The PDK used here is ASAP7 with modified .lib files: the timing, capacitance and power values were changed, while the .lef, .gds and wire RC files are unchanged. All results below are for the modified .lib, and differ from what the original PDK gives.

## config.mk

```make
export PLATFORM = asap7
export DESIGN_NAME = hub75_scan
export DESIGN_NICKNAME = d
export VERILOG_FILES = /design/src/rtl/hub75_scan.sv
export SDC_FILE = /design/constraint.sdc
export NUM_CORES = 1
export LEC_CHECK = 0
export ABC_AREA = 1
export BC_NLDM_LIB_FILES = /design/modified/asap7sc7p5t_AO_RVT_FF_nldm_211120.lib /design/modified/asap7sc7p5t_INVBUF_RVT_FF_nldm_220122.lib /design/modified/asap7sc7p5t_OA_RVT_FF_nldm_211120.lib /design/modified/asap7sc7p5t_SIMPLE_RVT_FF_nldm_211120.lib /design/modified/asap7sc7p5t_SEQ_RVT_FF_nldm_220123.lib
export BUFFER_PORTS_ARGS = -buffer_cell BUFx2_ASAP7_75t_R
export CAP_MARGIN = 5
export CORE_AREA = 1 1 9.8 10
export CORNER = BC
export DETAILED_ROUTE_END_ITERATION = 12
export DIE_AREA = 0 0 10.8 11
export HOLD_SLACK_MARGIN = 8.0
export PLACE_DENSITY = 0.85
export SLEW_MARGIN = 20
export SYNTH_ARGS = -nofsm -noshare
export SYNTH_HDL_FRONTEND = slang
export SYNTH_SLANG_ARGS = --single-unit
```

## constraint.sdc

```tcl
# times in ps, capacitances in fF
create_clock -name osc_clk -period 180 [get_ports osc_clk]
set_clock_uncertainty 5 [all_clocks]
set_input_delay 18 -clock osc_clk [delete_from_list [all_inputs] [get_ports osc_clk]]
set_output_delay 18 -clock osc_clk [all_outputs]
set_load 5 [all_outputs]
```

## src/rtl/hub75_scan.sv

```systemverilog
`default_nettype none
// ============================================================================
// Module  : hub75_scan
// Brief   : HUB75 scan engine: frame-buffer fetch, dual-chain shift, BCM display.
// Rev     : 1.0  initial release
// ============================================================================
module hub75_scan #(
  parameter int COLS      = 32,
  parameter int ROW_BITS  = 3,
  parameter int BPC       = 4,
  parameter int SHIFT_DIV = 1,
  parameter int BASE_OE   = 4
) (
  input  logic                              osc_clk,
  input  logic                              osc_reset,
  input  logic                              enable,
  output logic                              rd_en,
  output logic [ROW_BITS+$clog2(COLS)-1:0]  rd_addr,
  input  logic [6*BPC-1:0]                  rd_data,
  output logic                              hub75_clk,
  output logic                              hub75_lat,
  output logic                              hub75_oe_,
  output logic [ROW_BITS-1:0]               hub75_row,
  output logic                              hub75_r0,
  output logic                              hub75_g0,
  output logic                              hub75_b0,
  output logic                              hub75_r1,
  output logic                              hub75_g1,
  output logic                              hub75_b1,
  output logic                              frame_start
);

  localparam int c_COL_W    = $clog2(COLS);
  localparam int c_PL_W     = (BPC > 1) ? $clog2(BPC) : 1;
  localparam int c_DISP_MAX = BASE_OE << (BPC - 1);
  localparam int c_CNT_MAX  = (c_DISP_MAX > SHIFT_DIV) ? c_DISP_MAX : SHIFT_DIV;
  localparam int c_CNT_W    = $clog2(c_CNT_MAX + 1);

  typedef enum logic [2:0] {
    S_IDLE     = 3'd0,
    S_FETCH    = 3'd1,
    S_SHIFT_LO = 3'd2,
    S_SHIFT_HI = 3'd3,
    S_BLANK    = 3'd4,
    S_LATCH    = 3'd5,
    S_DISPLAY  = 3'd6
  } state_t;

  state_t               r_state;
  logic [ROW_BITS-1:0]  r_row;
  logic [c_PL_W-1:0]    r_plane;
  logic [c_COL_W-1:0]   r_col;
  logic [c_CNT_W-1:0]   r_cnt;

  logic [BPC-1:0]       w_r0_f, w_g0_f, w_b0_f, w_r1_f, w_g1_f, w_b1_f;
  logic [c_CNT_W-1:0]   w_disp_last;
  logic                 w_shift_last;
  logic                 w_plane_last;
  logic [c_PL_W-1:0]    w_plane_nxt;
  logic [ROW_BITS-1:0]  w_row_nxt;
  logic [c_COL_W-1:0]   w_col_nxt;

  assign w_r0_f = rd_data[0*BPC +: BPC];
  assign w_g0_f = rd_data[1*BPC +: BPC];
  assign w_b0_f = rd_data[2*BPC +: BPC];
  assign w_r1_f = rd_data[3*BPC +: BPC];
  assign w_g1_f = rd_data[4*BPC +: BPC];
  assign w_b1_f = rd_data[5*BPC +: BPC];

  // BCM weighting: each plane displays twice as long as the one below it.
  assign w_disp_last  = (c_CNT_W'(BASE_OE) << r_plane) - c_CNT_W'(1);
  assign w_shift_last = (r_cnt == c_CNT_W'(SHIFT_DIV - 1));
  assign w_plane_last = (r_plane == c_PL_W'(BPC - 1));
  assign w_plane_nxt  = w_plane_last ? '0 : r_plane + 1'b1;
  assign w_row_nxt    = w_plane_last ? r_row + 1'b1 : r_row;
  assign w_col_nxt    = r_col + 1'b1;

  always_ff @(posedge osc_clk) begin
    if (osc_reset) begin
      r_state     <= S_IDLE;
      r_row       <= '0;
      r_plane     <= '0;
      r_col       <= '0;
      r_cnt       <= '0;
      rd_en       <= 1'b0;
      rd_addr     <= '0;
      frame_start <= 1'b0;
      hub75_clk   <= 1'b0;
      hub75_lat   <= 1'b0;
      hub75_oe_   <= 1'b1;
      hub75_row   <= '0;
      hub75_r0    <= 1'b0;
      hub75_g0    <= 1'b0;
      hub75_b0    <= 1'b0;
      hub75_r1    <= 1'b0;
      hub75_g1    <= 1'b0;
      hub75_b1    <= 1'b0;
    end else begin
      rd_en       <= 1'b0;
      frame_start <= 1'b0;
      hub75_lat   <= 1'b0;
      case (r_state)
        S_IDLE: begin
          hub75_oe_ <= 1'b1;
          if (enable) begin
            r_state     <= S_FETCH;
            r_row       <= '0;
            r_plane     <= '0;
            r_col       <= '0;
            rd_en       <= 1'b1;
            rd_addr     <= '0;
            frame_start <= 1'b1;
          end
        end
        S_FETCH: begin
          r_state <= S_SHIFT_LO;
          r_cnt   <= '0;
        end
        S_SHIFT_LO: begin
          // rd_data is valid only in the first low cycle, one after rd_en.
          if (r_cnt == '0) begin
            hub75_r0 <= w_r0_f[r_plane];
            hub75_g0 <= w_g0_f[r_plane];
            hub75_b0 <= w_b0_f[r_plane];
            hub75_r1 <= w_r1_f[r_plane];
            hub75_g1 <= w_g1_f[r_plane];
            hub75_b1 <= w_b1_f[r_plane];
          end
          if (w_shift_last) begin
            r_state   <= S_SHIFT_HI;
            r_cnt     <= '0;
            hub75_clk <= 1'b1;
          end else begin
            r_cnt <= r_cnt + 1'b1;
          end
        end
        S_SHIFT_HI: begin
          if (w_shift_last) begin
            hub75_clk <= 1'b0;
            r_col     <= w_col_nxt;
            if (r_col == c_COL_W'(COLS - 1)) begin
              r_state   <= S_BLANK;
              hub75_row <= r_row;
            end else begin
              r_state <= S_FETCH;
              rd_en   <= 1'b1;
              rd_addr <= {r_row, w_col_nxt};
            end
          end else begin
            r_cnt <= r_cnt + 1'b1;
          end
        end
        S_BLANK: begin
          r_state   <= S_LATCH;
          hub75_lat <= 1'b1;
        end
        S_LATCH: begin
          r_state   <= S_DISPLAY;
          hub75_oe_ <= 1'b0;
          r_cnt     <= '0;
        end
        S_DISPLAY: begin
          if (r_cnt == w_disp_last) begin
            hub75_oe_ <= 1'b1;
            if (enable) begin
              r_state     <= S_FETCH;
              r_row       <= w_row_nxt;
              r_plane     <= w_plane_nxt;
              rd_en       <= 1'b1;
              rd_addr     <= {w_row_nxt, c_COL_W'(0)};
              frame_start <= (w_row_nxt == '0) && (w_plane_nxt == '0);
            end else begin
              r_state <= S_IDLE;
              r_row   <= '0;
              r_plane <= '0;
            end
          end else begin
            r_cnt <= r_cnt + 1'b1;
          end
        end
        default: r_state <= S_IDLE;
      endcase
    end
  end

endmodule
`default_nettype wire

```

## asap7_excerpts/config.mk

```make
# From asap7/config.mk (excerpt)
# A value set with ?= is a default, which the design's own settings replace.
export DONT_USE_CELLS          = *x1p*_ASAP7* *xp*_ASAP7*
export DONT_USE_CELLS          += SDF* ICG*
export IO_PLACER_H             ?= M4
export IO_PLACER_V             ?= M5
export PLACE_DENSITY ?= 0.60
export MIN_ROUTING_LAYER       ?= M2
export MIN_CLK_ROUTING_LAYER   ?= M4
export MAX_ROUTING_LAYER       ?= M7
```

## asap7_excerpts/tech.lef

```lef
# From asap7/lef/asap7_tech_1x_201209.lef (excerpt)
LAYER M1
  TYPE ROUTING ;
  DIRECTION VERTICAL ;
  PITCH 0.036 ;
  WIDTH 0.018 ;
END M1
LAYER M2
  TYPE ROUTING ;
  DIRECTION HORIZONTAL ;
  WIDTH 0.018 ;
  PITCH 0.045 0.036 ;
END M2
LAYER M3
  TYPE ROUTING ;
  DIRECTION VERTICAL ;
  PITCH 0.036 ;
  WIDTH 0.018 ;
END M3
LAYER M4
  TYPE ROUTING ;
  DIRECTION HORIZONTAL ;
  PITCH 0.048 ;
  WIDTH 0.024 ;
END M4
LAYER M5
  TYPE ROUTING ;
  DIRECTION VERTICAL ;
  PITCH 0.048 ;
  WIDTH 0.024 ;
END M5
LAYER M6
  TYPE ROUTING ;
  DIRECTION HORIZONTAL ;
  PITCH 0.064 ;
  WIDTH 0.032 ;
END M6
LAYER M7
  TYPE ROUTING ;
  DIRECTION VERTICAL ;
  PITCH 0.064 ;
  WIDTH 0.032 ;
  TYPE ROUTING ;
  DIRECTION VERTICAL ;
END M7
# From asap7/lef/asap7sc7p5t_28_R_1x_220121a.lef (excerpt)
SITE asap7sc7p5t
  CLASS CORE ;
  SIZE 0.054 BY 0.270 ;
END asap7sc7p5t
```

## asap7_excerpts/setRC.tcl

```tcl
# From asap7/setRC.tcl (excerpt)
# kohm/um and fF/um, for estimates until the routed wires are extracted.
set_layer_rc -layer M2 -resistance 4.62311E-02 -capacitance 1.84542E-01
set_layer_rc -layer M3 -resistance 3.63251E-02 -capacitance 1.53955E-01
set_layer_rc -layer M4 -resistance 2.03083E-02 -capacitance 1.89434E-01
set_layer_rc -layer M5 -resistance 1.93005E-02 -capacitance 1.71593E-01
set_layer_rc -layer M6 -resistance 1.18619E-02 -capacitance 1.76146E-01
set_layer_rc -layer M7 -resistance 1.25311E-02 -capacitance 1.47030E-01
set_wire_rc -signal -resistance 3.23151E-02 -capacitance 1.73323E-01
set_wire_rc -clock -resistance 5.13971E-02 -capacitance 1.44549E-01
```

## asap7_excerpts/modified/cells.lib

```liberty
/* modified .lib: these are not the original PDK's values */
/* Excerpt of the modified library that the flow read. It holds, for a selection of cell families,
   the type with the most total area after synthesis. It also covers part of the worst setup path
   after synthesis. Some of that path's arcs have their delay table, with only the index points near
   the path's slews and loads. The other tables are samples, cut to their first index points. All
   files have the units and conditions of the first. Other cells, attributes and tables are omitted.
   */
/* /design/modified/asap7sc7p5t_AO_RVT_FF_nldm_211120.lib (modified) */
library (asap7sc7p5t_AO_RVT_FF_nldm_211120) {
  delay_model : table_lookup;
  capacitive_load_unit (1,ff);
  leakage_power_unit : "1pW";
  time_unit : "1ps";
  voltage_unit : "1V";
  nom_voltage : 0.77;
  lu_table_template (delay_template_7x7_x1) {
    variable_1 : input_net_transition;
    variable_2 : total_output_net_capacitance;
  }
  power_lut_template (power_template_7x7_x1) {
    variable_1 : input_transition_time;
    variable_2 : total_output_net_capacitance;
  }
  cell (AOI21x1_ASAP7_75t_R) {
    area : 0.11664;
    leakage_power () {
      value : 37.9725;
    }
    pin (Y) {
      direction : output;
      function : "(!A1 * !B) + (!A2 * !B)";
      timing () {
        related_pin : "A1";
        timing_sense : negative_unate;
        timing_type : combinational;
        cell_fall (delay_template_7x7_x1) {
          index_1 ("10, 20");
          index_2 ("0.36, 0.72, 1.44");
          values ( \
            "4.53839, 5.15245, 6.1966", \
            "5.6565, 6.42891, 7.82372" \
          );
        }
      }
      internal_power () {
        related_pin : "B";
        when : "(!A1 * !A2)";
        rise_power (power_template_7x7_x1) {
          index_1 ("5, 10, 20");
          index_2 ("0.36, 0.72");
          values ( \
            "0.50344, 0.510852", \
            "0.494968, 0.49908", \
            "0.501547, 0.503018" \
          );
        }
      }
    }
    pin (A1) {
      direction : input;
      capacitance : 1.26459;
      rise_capacitance : 1.24775;
      fall_capacitance : 1.26459;
    }
    pin (A2) {
      direction : input;
      capacitance : 1.11157;
      rise_capacitance : 1.11062;
      fall_capacitance : 1.11157;
    }
    pin (B) {
      direction : input;
      capacitance : 1.26645;
      rise_capacitance : 1.26645;
      fall_capacitance : 1.26391;
    }
  }
}
/* /design/modified/asap7sc7p5t_INVBUF_RVT_FF_nldm_220122.lib (modified) */
library (asap7sc7p5t_INVBUF_RVT_FF_nldm_211120) {
  lu_table_template (delay_template_7x7_x1) {
    variable_1 : input_net_transition;
    variable_2 : total_output_net_capacitance;
  }
  cell (BUFx2_ASAP7_75t_R) {
    area : 0.0729;
    leakage_power () {
      value : 45.2289;
    }
    pin (Y) {
      direction : output;
      function : "A";
      timing () {
        related_pin : "A";
        timing_sense : positive_unate;
        timing_type : combinational;
        cell_rise (delay_template_7x7_x1) {
          index_1 ("5, 10, 20");
          index_2 ("1.44, 2.88");
          values ( \
            "9.23976, 10.905", \
            "10.35, 12.011", \
            "12.3175, 13.9681" \
          );
        }
      }
    }
    pin (A) {
      direction : input;
      capacitance : 0.634746;
      rise_capacitance : 0.634746;
      fall_capacitance : 0.634377;
    }
  }
  cell (INVx1_ASAP7_75t_R) {
    area : 0.04374;
    leakage_power () {
      value : 20.5482;
    }
    pin (Y) {
      direction : output;
      function : "!A";
    }
    pin (A) {
      direction : input;
      capacitance : 0.758925;
      rise_capacitance : 0.758883;
      fall_capacitance : 0.758925;
    }
  }
  cell (INVx4_ASAP7_75t_R) {
    area : 0.08748;
    pin (Y) {
      direction : output;
      function : "!A";
      timing () {
        related_pin : "A";
        timing_sense : negative_unate;
        timing_type : combinational;
        cell_fall (delay_template_7x7_x1) {
          index_1 ("10, 20, 40");
          index_2 ("2.88, 5.76");
          values ( \
            "5.67323, 7.83062", \
            "7.1301, 9.94438", \
            "8.92144, 12.7233" \
          );
        }
      }
    }
    pin (A) {
      direction : input;
      capacitance : 2.87856;
      rise_capacitance : 2.87856;
      fall_capacitance : 2.87447;
    }
  }
  cell (INVx5_ASAP7_75t_R) {
    area : 0.10206;
    pin (Y) {
      direction : output;
      function : "!A";
      timing () {
        related_pin : "A";
        timing_sense : negative_unate;
        timing_type : combinational;
        cell_fall (delay_template_7x7_x1) {
          index_1 ("20, 40, 80");
          index_2 ("2.88, 5.76, 11.52, 23.04");
          values ( \
            "6.59726, 9.01964, 12.7441, 18.609", \
            "8.20061, 11.4463, 16.4159, 24.1455", \
            "10.0308, 14.3484, 21.0467, 31.2758" \
          );
        }
      }
    }
    pin (A) {
      direction : input;
      capacitance : 3.58355;
      rise_capacitance : 3.58355;
      fall_capacitance : 3.57656;
    }
  }
}
/* /design/modified/asap7sc7p5t_OA_RVT_FF_nldm_211120.lib (modified) */
library (asap7sc7p5t_OA_RVT_FF_nldm_211120) {
  lu_table_template (delay_template_7x7_x1) {
    variable_1 : input_net_transition;
    variable_2 : total_output_net_capacitance;
  }
  cell (OA21x2_ASAP7_75t_R) {
    area : 0.10206;
    leakage_power () {
      value : 63.9322;
    }
    pin (Y) {
      direction : output;
      function : "(A1 * B) + (A2 * B)";
    }
    pin (A1) {
      direction : input;
      capacitance : 0.624541;
      rise_capacitance : 0.616221;
      fall_capacitance : 0.624541;
    }
    pin (A2) {
      direction : input;
      capacitance : 0.654975;
      rise_capacitance : 0.654975;
      fall_capacitance : 0.654905;
    }
    pin (B) {
      direction : input;
      capacitance : 0.642684;
      rise_capacitance : 0.642684;
      fall_capacitance : 0.635545;
    }
  }
  cell (OAI21x1_ASAP7_75t_R) {
    area : 0.11664;
    pin (Y) {
      direction : output;
      function : "(!A1 * !A2) + (!B)";
      timing () {
        related_pin : "A1";
        timing_sense : negative_unate;
        timing_type : combinational;
        cell_rise (delay_template_7x7_x1) {
          index_1 ("5, 10, 20");
          index_2 ("0.72, 1.44");
          values ( \
            "5.26063, 6.58263", \
            "6.29937, 7.60063", \
            "8.03291, 9.64241" \
          );
        }
      }
    }
    pin (A1) {
      direction : input;
      capacitance : 1.2516;
      rise_capacitance : 1.2516;
      fall_capacitance : 1.23717;
    }
    pin (A2) {
      direction : input;
      capacitance : 1.08971;
      rise_capacitance : 1.08839;
      fall_capacitance : 1.08971;
    }
    pin (B) {
      direction : input;
      capacitance : 1.39268;
      rise_capacitance : 1.39205;
      fall_capacitance : 1.39268;
    }
  }
}
/* /design/modified/asap7sc7p5t_SIMPLE_RVT_FF_nldm_211120.lib (modified) */
library (asap7sc7p5t_SIMPLE_RVT_FF_nldm_250407) {
  lu_table_template (delay_template_7x7) {
    variable_1 : input_net_transition;
    variable_2 : total_output_net_capacitance;
  }
  power_lut_template (power_template_7x7) {
    variable_1 : input_transition_time;
    variable_2 : total_output_net_capacitance;
  }
  cell (AND2x2_ASAP7_75t_R) {
    area : 0.08748;
    cell_leakage_power : 66.7143;
    leakage_power () {
      value : 66.7143;
    }
    pin (Y) {
      direction : output;
      function : "(A * B)";
      timing () {
        related_pin : "A";
        timing_sense : positive_unate;
        timing_type : combinational;
        cell_rise (delay_template_7x7) {
          index_1 ("5, 10, 20");
          index_2 ("1.44, 2.88, 5.76");
          values ( \
            "14.0734, 16.4832, 20.6401", \
            "15.0128, 17.4203, 21.5717", \
            "16.6892, 19.1095, 23.2732" \
          );
        }
      }
    }
    pin (A) {
      direction : input;
      capacitance : 0.684288;
      rise_capacitance : 0.684288;
      fall_capacitance : 0.670626;
    }
    pin (B) {
      direction : input;
      capacitance : 0.698183;
      rise_capacitance : 0.697128;
      fall_capacitance : 0.698183;
    }
  }
  cell (NAND2x1_ASAP7_75t_R) {
    area : 0.08748;
    cell_leakage_power : 35.7812;
    leakage_power () {
      value : 35.7812;
    }
    pin (Y) {
      direction : output;
      function : "(!A) + (!B)";
      internal_power () {
        related_pin : "B";
        rise_power (power_template_7x7) {
          index_1 ("5, 10, 20");
          index_2 ("0.72, 1.44");
          values ( \
            "0.453236, 0.495534", \
            "0.413378, 0.450076", \
            "0.399287, 0.421241" \
          );
        }
      }
    }
    pin (A) {
      direction : input;
      capacitance : 1.06819;
      rise_capacitance : 1.06819;
      fall_capacitance : 1.03486;
    }
    pin (B) {
      direction : input;
      capacitance : 1.06974;
      rise_capacitance : 1.06815;
      fall_capacitance : 1.06974;
    }
  }
  cell (NAND2x2_ASAP7_75t_R) {
    area : 0.1458;
    pin (Y) {
      direction : output;
      function : "(!A) + (!B)";
      timing () {
        related_pin : "B";
        timing_sense : negative_unate;
        timing_type : combinational;
        cell_rise (delay_template_7x7) {
          index_1 ("5, 10, 20");
          index_2 ("11.52, 23.04");
          values ( \
            "13.5124, 23.7567", \
            "14.6313, 24.9119", \
            "16.9041, 27.2118" \
          );
        }
      }
    }
    pin (A) {
      direction : input;
      capacitance : 2.0781;
      rise_capacitance : 2.0781;
      fall_capacitance : 2.01583;
    }
    pin (B) {
      direction : input;
      capacitance : 2.19954;
      rise_capacitance : 2.19577;
      fall_capacitance : 2.19954;
    }
  }
  cell (NOR2x1_ASAP7_75t_R) {
    area : 0.08748;
    cell_leakage_power : 39.9094;
    leakage_power () {
      value : 39.9094;
    }
    pin (Y) {
      direction : output;
      function : "(!A * !B)";
      timing () {
        related_pin : "A";
        timing_sense : negative_unate;
        timing_type : combinational;
        cell_rise (delay_template_7x7) {
          index_1 ("5, 10");
          index_2 ("0.72, 1.44");
          values ( \
            "5.35426, 6.84497", \
            "6.316, 7.85429" \
          );
        }
      }
    }
    pin (A) {
      direction : input;
      capacitance : 1.42717;
      rise_capacitance : 1.3791;
      fall_capacitance : 1.42717;
    }
    pin (B) {
      direction : input;
      capacitance : 1.44649;
      rise_capacitance : 1.44649;
      fall_capacitance : 1.44392;
    }
  }
  cell (OR4x1_ASAP7_75t_R) {
    area : 0.10206;
    cell_leakage_power : 43.0228;
    leakage_power () {
      value : 43.0228;
    }
    pin (Y) {
      direction : output;
      function : "(A) + (B) + (C) + (D)";
      timing () {
        related_pin : "A";
        timing_sense : positive_unate;
        timing_type : combinational;
        cell_rise (delay_template_7x7) {
          index_1 ("5, 10, 20");
          index_2 ("0.72, 1.44");
          values ( \
            "11.3781, 13.7274", \
            "13.0038, 15.3559", \
            "15.2448, 17.6438" \
          );
        }
      }
    }
    pin (A) {
      direction : input;
      capacitance : 0.571529;
      rise_capacitance : 0.571529;
      fall_capacitance : 0.570181;
    }
    pin (B) {
      direction : input;
      capacitance : 0.533871;
      rise_capacitance : 0.523865;
      fall_capacitance : 0.533871;
    }
    pin (C) {
      direction : input;
      capacitance : 0.532731;
      rise_capacitance : 0.521709;
      fall_capacitance : 0.532731;
    }
    pin (D) {
      direction : input;
      capacitance : 0.548485;
      rise_capacitance : 0.536503;
      fall_capacitance : 0.548485;
    }
  }
  cell (XOR2x2_ASAP7_75t_R) {
    area : 0.16038;
    cell_leakage_power : 126.176;
    leakage_power () {
      value : 126.176;
    }
    pin (Y) {
      direction : output;
      function : "(A * !B) + (!A * B)";
      timing () {
        related_pin : "A";
        timing_sense : non_unate;
        timing_type : combinational;
        cell_rise (delay_template_7x7) {
          index_1 ("5, 10");
          index_2 ("1.44, 2.88");
          values ( \
            "29.3386, 32.6221", \
            "31.2022, 34.491" \
          );
        }
      }
    }
    pin (A) {
      direction : input;
      capacitance : 0.955993;
      rise_capacitance : 0.88197;
      fall_capacitance : 0.955993;
    }
    pin (B) {
      direction : input;
      capacitance : 1.03847;
      rise_capacitance : 1.03847;
      fall_capacitance : 1.03219;
    }
  }
}
/* /design/modified/asap7sc7p5t_SEQ_RVT_FF_nldm_220123.lib (modified) */
library (asap7sc7p5t_SEQ_RVT_FF_nldm_220123) {
  lu_table_template (delay_template_7x7) {
    variable_1 : input_net_transition;
    variable_2 : total_output_net_capacitance;
  }
  power_lut_template (passive_power_template_7x1) {
    variable_1 : input_transition_time;
  }
  cell (DFFHQNx1_ASAP7_75t_R) {
    area : 0.2916;
    leakage_power () {
      value : 70.8281;
    }
    pin (QN) {
      direction : output;
      function : "IQN";
      timing () {
        related_pin : "CLK";
        timing_sense : non_unate;
        timing_type : rising_edge;
        cell_rise (delay_template_7x7) {
          index_1 ("5, 10");
          index_2 ("2.88, 5.76, 11.52");
          values ( \
            "36.5783, 44.4186, 58.1427", \
            "37.9021, 45.76, 59.4954" \
          );
        }
      }
    }
    pin (CLK) {
      direction : input;
      capacitance : 0.52201;
      rise_capacitance : 0.517449;
      fall_capacitance : 0.52201;
      internal_power () {
        when : "(!D * !QN)";
        fall_power (passive_power_template_7x1) {
          index_1 ("5, 10, 20");
          values ( \
            "0.883225, 0.876096, 0.86975" \
          );
        }
      }
    }
    pin (D) {
      direction : input;
      capacitance : 0.62135;
      rise_capacitance : 0.62135;
      fall_capacitance : 0.619256;
    }
    ff (IQN,IQNN) {
      clocked_on : "CLK";
      next_state : "!D";
    }
  }
}
```

Results with the modified .lib:
======== Use of the excerpt's cells after synthesis ========
cells by type
  library cell                   count  area of all instances (um^2)
  DFFHQNx1                       41     11.956
  AOI21x1                        36     4.199
  NAND2x1                        47     4.112
  OA21x2                         30     3.062
  NOR2x1                         23     2.012
  INVx1                          44     1.925
  OAI21x1                        16     1.866
  AND2x2                         9      0.787
  BUFx2                          10     0.729
  XOR2x2                         2      0.321
  NAND2x2                        2      0.292
  INVx4                          2      0.175
  INVx5                          1      0.102
  OR4x1                          1      0.102
  types not in the excerpt (16)  78     9.098
  total                          342    40.737

======== Slew, load and delay along the worst setup path after synthesis ========
No wires, ideal clock.
start of the path
  path kind ............................... register to register
  clock arrival at the launching flip-flop .. 0.0 ps
arcs
  library cell  arc        edges         input transition (ps)  output load (fF)  arc delay (ps)
  DFFHQNx1      CLK -> QN  rise -> rise  0.0                    6.79              45.5
  INVx5         A -> Y     rise -> fall  41.1                   6.67              12.3
  NAND3x2       B -> Y     fall -> rise  15.5                   9.92              16.6
  INVx6         A -> Y     rise -> fall  27.0                   6.72              9.7
  NAND3x2       A -> Y     fall -> rise  11.9                   7.50              12.2
  INVx4         A -> Y     rise -> fall  22.3                   2.20              6.6
  NAND2x2       B -> Y     fall -> rise  7.8                    16.25             18.3
  INVx8         A -> Y     rise -> fall  37.0                   10.55             12.0
  OAI21x1       A1 -> Y    fall -> rise  15.1                   1.25              8.3
  AOI21x1       A1 -> Y    rise -> fall  11.8                   0.62              5.2
at the end point
  data arrival time ....................... 146.8 ps
  required time ........................... 167.6 ps
  setup slack ............................. 20.8 ps

Results with the modified .lib:
==> results.sh <==
export IMPL_yosys_most_used_dff="DFFHQNx1"
export IMPL_crit_path_end_kind="register"
export IMPL_hold_violations=0
export IMPL_ys_seq_area_frac=0.293
export IMPL_wirelength_m2_um=272
export IMPL_powerDensity_mw_per_mm2=22900
export IMPL_core_um2=77.9
export IMPL_async_flop_share=0
export IMPL_yosys_warnings=1
export IMPL_use_m2=0.175
export IMPL_place_ws_ps=9.62
export IMPL_via_count=2960
export IMPL_first_pass_iters=2
export IMPL_utilization=0.610
export IMPL_final_area_um2=47.6
export IMPL_irDropWorstVdd_mv=6.19
export IMPL_ios=49
export IMPL_root_buffer="BUFx2"
export IMPL_avgSynthCellArea_um2=0.119
export IMPL_start_kind="register"
export IMPL_grt_util_m4=0.0228
export IMPL_required_ps=198
export IMPL_antenna_cells=0
export IMPL_hold_path_class="in2reg"
export IMPL_switching_share=0.323
export IMPL_clk_pin_slew_ps=22
export IMPL_htree_levels=2
export IMPL_layout_nets=432
export IMPL_switchingPower_mw=0.352
export IMPL_start_util=0.523
export IMPL_cts_tree="done"
export IMPL_slew_headroom=0.741
export IMPL_grt_usage=0.0784
export IMPL_slew_violations=0
export IMPL_clkPwrFrac=0.212
export IMPL_synthCells=342
export IMPL_rr_worst_depth=6
export IMPL_port_buffers=48
export IMPL_rsz0062_at_grt="false"
export IMPL_cts_sinks=41
export IMPL_p_int_mw=0.738
export IMPL_fmax_ghz=5.88
export IMPL_leakagePower_nw=15.9
export IMPL_fill_cells=395
export IMPL_synth_cell_type_count=30
export IMPL_routedWlPerCell_um=1.55
export IMPL_status="finished clean"
export IMPL_ctsResizeCount=0
export IMPL_grt_pass1_vias=2853
export IMPL_multi_input_area_um2=24.6
export IMPL_finalCritPeriodShare=0.945
export IMPL_synth_fp_nets=369
export IMPL_seq_power_share=0.454
export IMPL_dpl_hpwl_um=583
export IMPL_avgViaCountPerCell=6.27
export IMPL_place_area_um2=45.8
export IMPL_grt_use_m3=0.159
export IMPL_clockBufferDepth=2
export IMPL_p_comb_frac=0.334
export IMPL_finalPower_mw=1.09
export IMPL_hold_depth=3
export IMPL_maxCapViolations=0
export IMPL_syn_area_um2=40.7
export IMPL_dieWidth_um=10.8
export IMPL_cts_buffers=5
export IMPL_ant_nets=0
export IMPL_regArea_um2=12.0
export IMPL_placementRows=33
export IMPL_wl_m3_um=364
export IMPL_cp_arrival_ps=188
export IMPL_synth_seq_cells=41
export IMPL_holdBufCountCts=9
export IMPL_clk_latency_ps=30
export IMPL_layout_drive_gt1_share=0.350
export IMPL_drt_total_wl_um=730
export IMPL_m4RoutedLength_um=61
export IMPL_setup_viol=0
export IMPL_cts_setup_buffers=0
export IMPL_fin_tns_setup_ps=0
export IMPL_drc=0
export IMPL_cp_max_fo=9
export IMPL_overflow=0
export IMPL_busiest_layer="M2"
export IMPL_drtIter0Drc=52
export IMPL_grt_pass1_wl_um=1230
export IMPL_place_gp_congestion=0.593
export IMPL_worstMarginPinSlew_ps=82.8
export IMPL_die_area_um2=119
export IMPL_fin_ws_ps=9.98
export IMPL_finalCriticalPeriod_ps=170
export IMPL_syn2layout_area_growth_pct=16.8
export IMPL_die_h_um=11
export IMPL_grt_max_degree=24
export IMPL_path_class="reg2reg"
[cell type report]
cell class / instances / area share
repair buffers: 71 / 0.112
clock buffers: 7 / 0.0162
clock inverters: 1 / 0.00184
multi-input cells: 229 / 0.516
flip-flops and latches: 41 / 0.251
well taps: 66 / 0.0405
inverters: 57 / 0.0619
[per-stage QoR]
step	hold WS, ps	std cells
2_1_floorplan	21.3	342
3_3_place_gp	24.1	452
3_5_place_dp	24.2	452
4_1_cts	8.01	469
5_1_grt	8.09	472
6_report	8.42	472
[power by group through the flow]
| stage | sequential (mW) | combinational (mW) | clock [mW] |
|---|---|---|---|
| 6_report | 0.495 | 0.364 | 0.231 |
| 5_1_grt | 0.497 | 0.377 | 0.243 |
| 4_1_cts | 0.496 | 0.363 | 0.233 |
| 3_5_place_dp | 0.513 | 0.358 | 0 |
| 3_3_place_gp | 0.513 | 0.356 | 0 |
| 2_1_floorplan | 0.511 | 0.319 | 0 |
[cell families after synthesis]
group           after synthesis  synth area share
compound gates              118             0.311
xor+xnor                      2           0.00787
buf+inv                      72             0.104
flops                        41             0.293
simple gates                109             0.284
[state kept, by name, indices dropped and copies added (netlist names), 2 cells and up]
signal	flops
rd_addr	8
r_cnt	6
r_row	3
hub75_row	3
r_plane	2
r_col	5
r_state	3
[cells in the final DEF, fill, tap and decap left out, drive strengths merged]
master	count
DFFHQN	41
XOR2	2
NAND2	49
AND4	1
AO21	30
INV	58
OAI22	2
NOR2	27
AOI21	36
AO32	1
OA21	30
AOI22	1
OR4	1
AND2	9
BUF	78
NAND3	19
OAI21	16
AND3	3
AOI211	2
[layer usage]
| metal | vias to the layer above | share of wire |
|---|---|---|
| M1 | 1228 | - |
| M2 | 1540 | 0.37 |
| M3 | 150 | 0.50 |
| M4 | 42 | 0.084 |
| M5 | 0 | 0.045 |
| M6 | 0 | 0 |
| M7 | - | 0 |
[Yosys cell counts (3+ instances only)]
cell | instances | area, µm²
NOR2x1 | 23 | 2.01
AO21x1 | 30 | 2.62
BUFx3 | 3 | 0.262
OA21x2 | 30 | 3.06
OAI21x1 | 16 | 1.87
BUFx2 | 10 | 0.729
NAND3x1 | 17 | 2.73
AND3x1 | 3 | 0.262
INVx1 | 44 | 1.92
DFFHQNx1 | 41 | 12.0
INVx2 | 7 | 0.408
AND2x2 | 9 | 0.787
NOR2x2 | 4 | 0.583
AOI21x1 | 36 | 4.20
NAND2x1 | 47 | 4.11
[worst max-delay path, stage by stage, from the launching register on]
cell and delay [ps]:
DFFHQNx1 53, NOR2x1 16, NAND2x1 15, NOR2x1 15, INVx2 15, OAI21x1 25, OA21x2 17
[final timing paths]
kind	slack (ps)	to	from
worst min-delay path	8	r_cnt[1]	osc_reset
worst max-delay path	10	rd_en	r_state[2]
worst max register to register	10	rd_en	r_state[2]
worst min register to register	24	r_col[2]	r_col[2]
No activity file was read; power rests on OpenSTA's default activity.
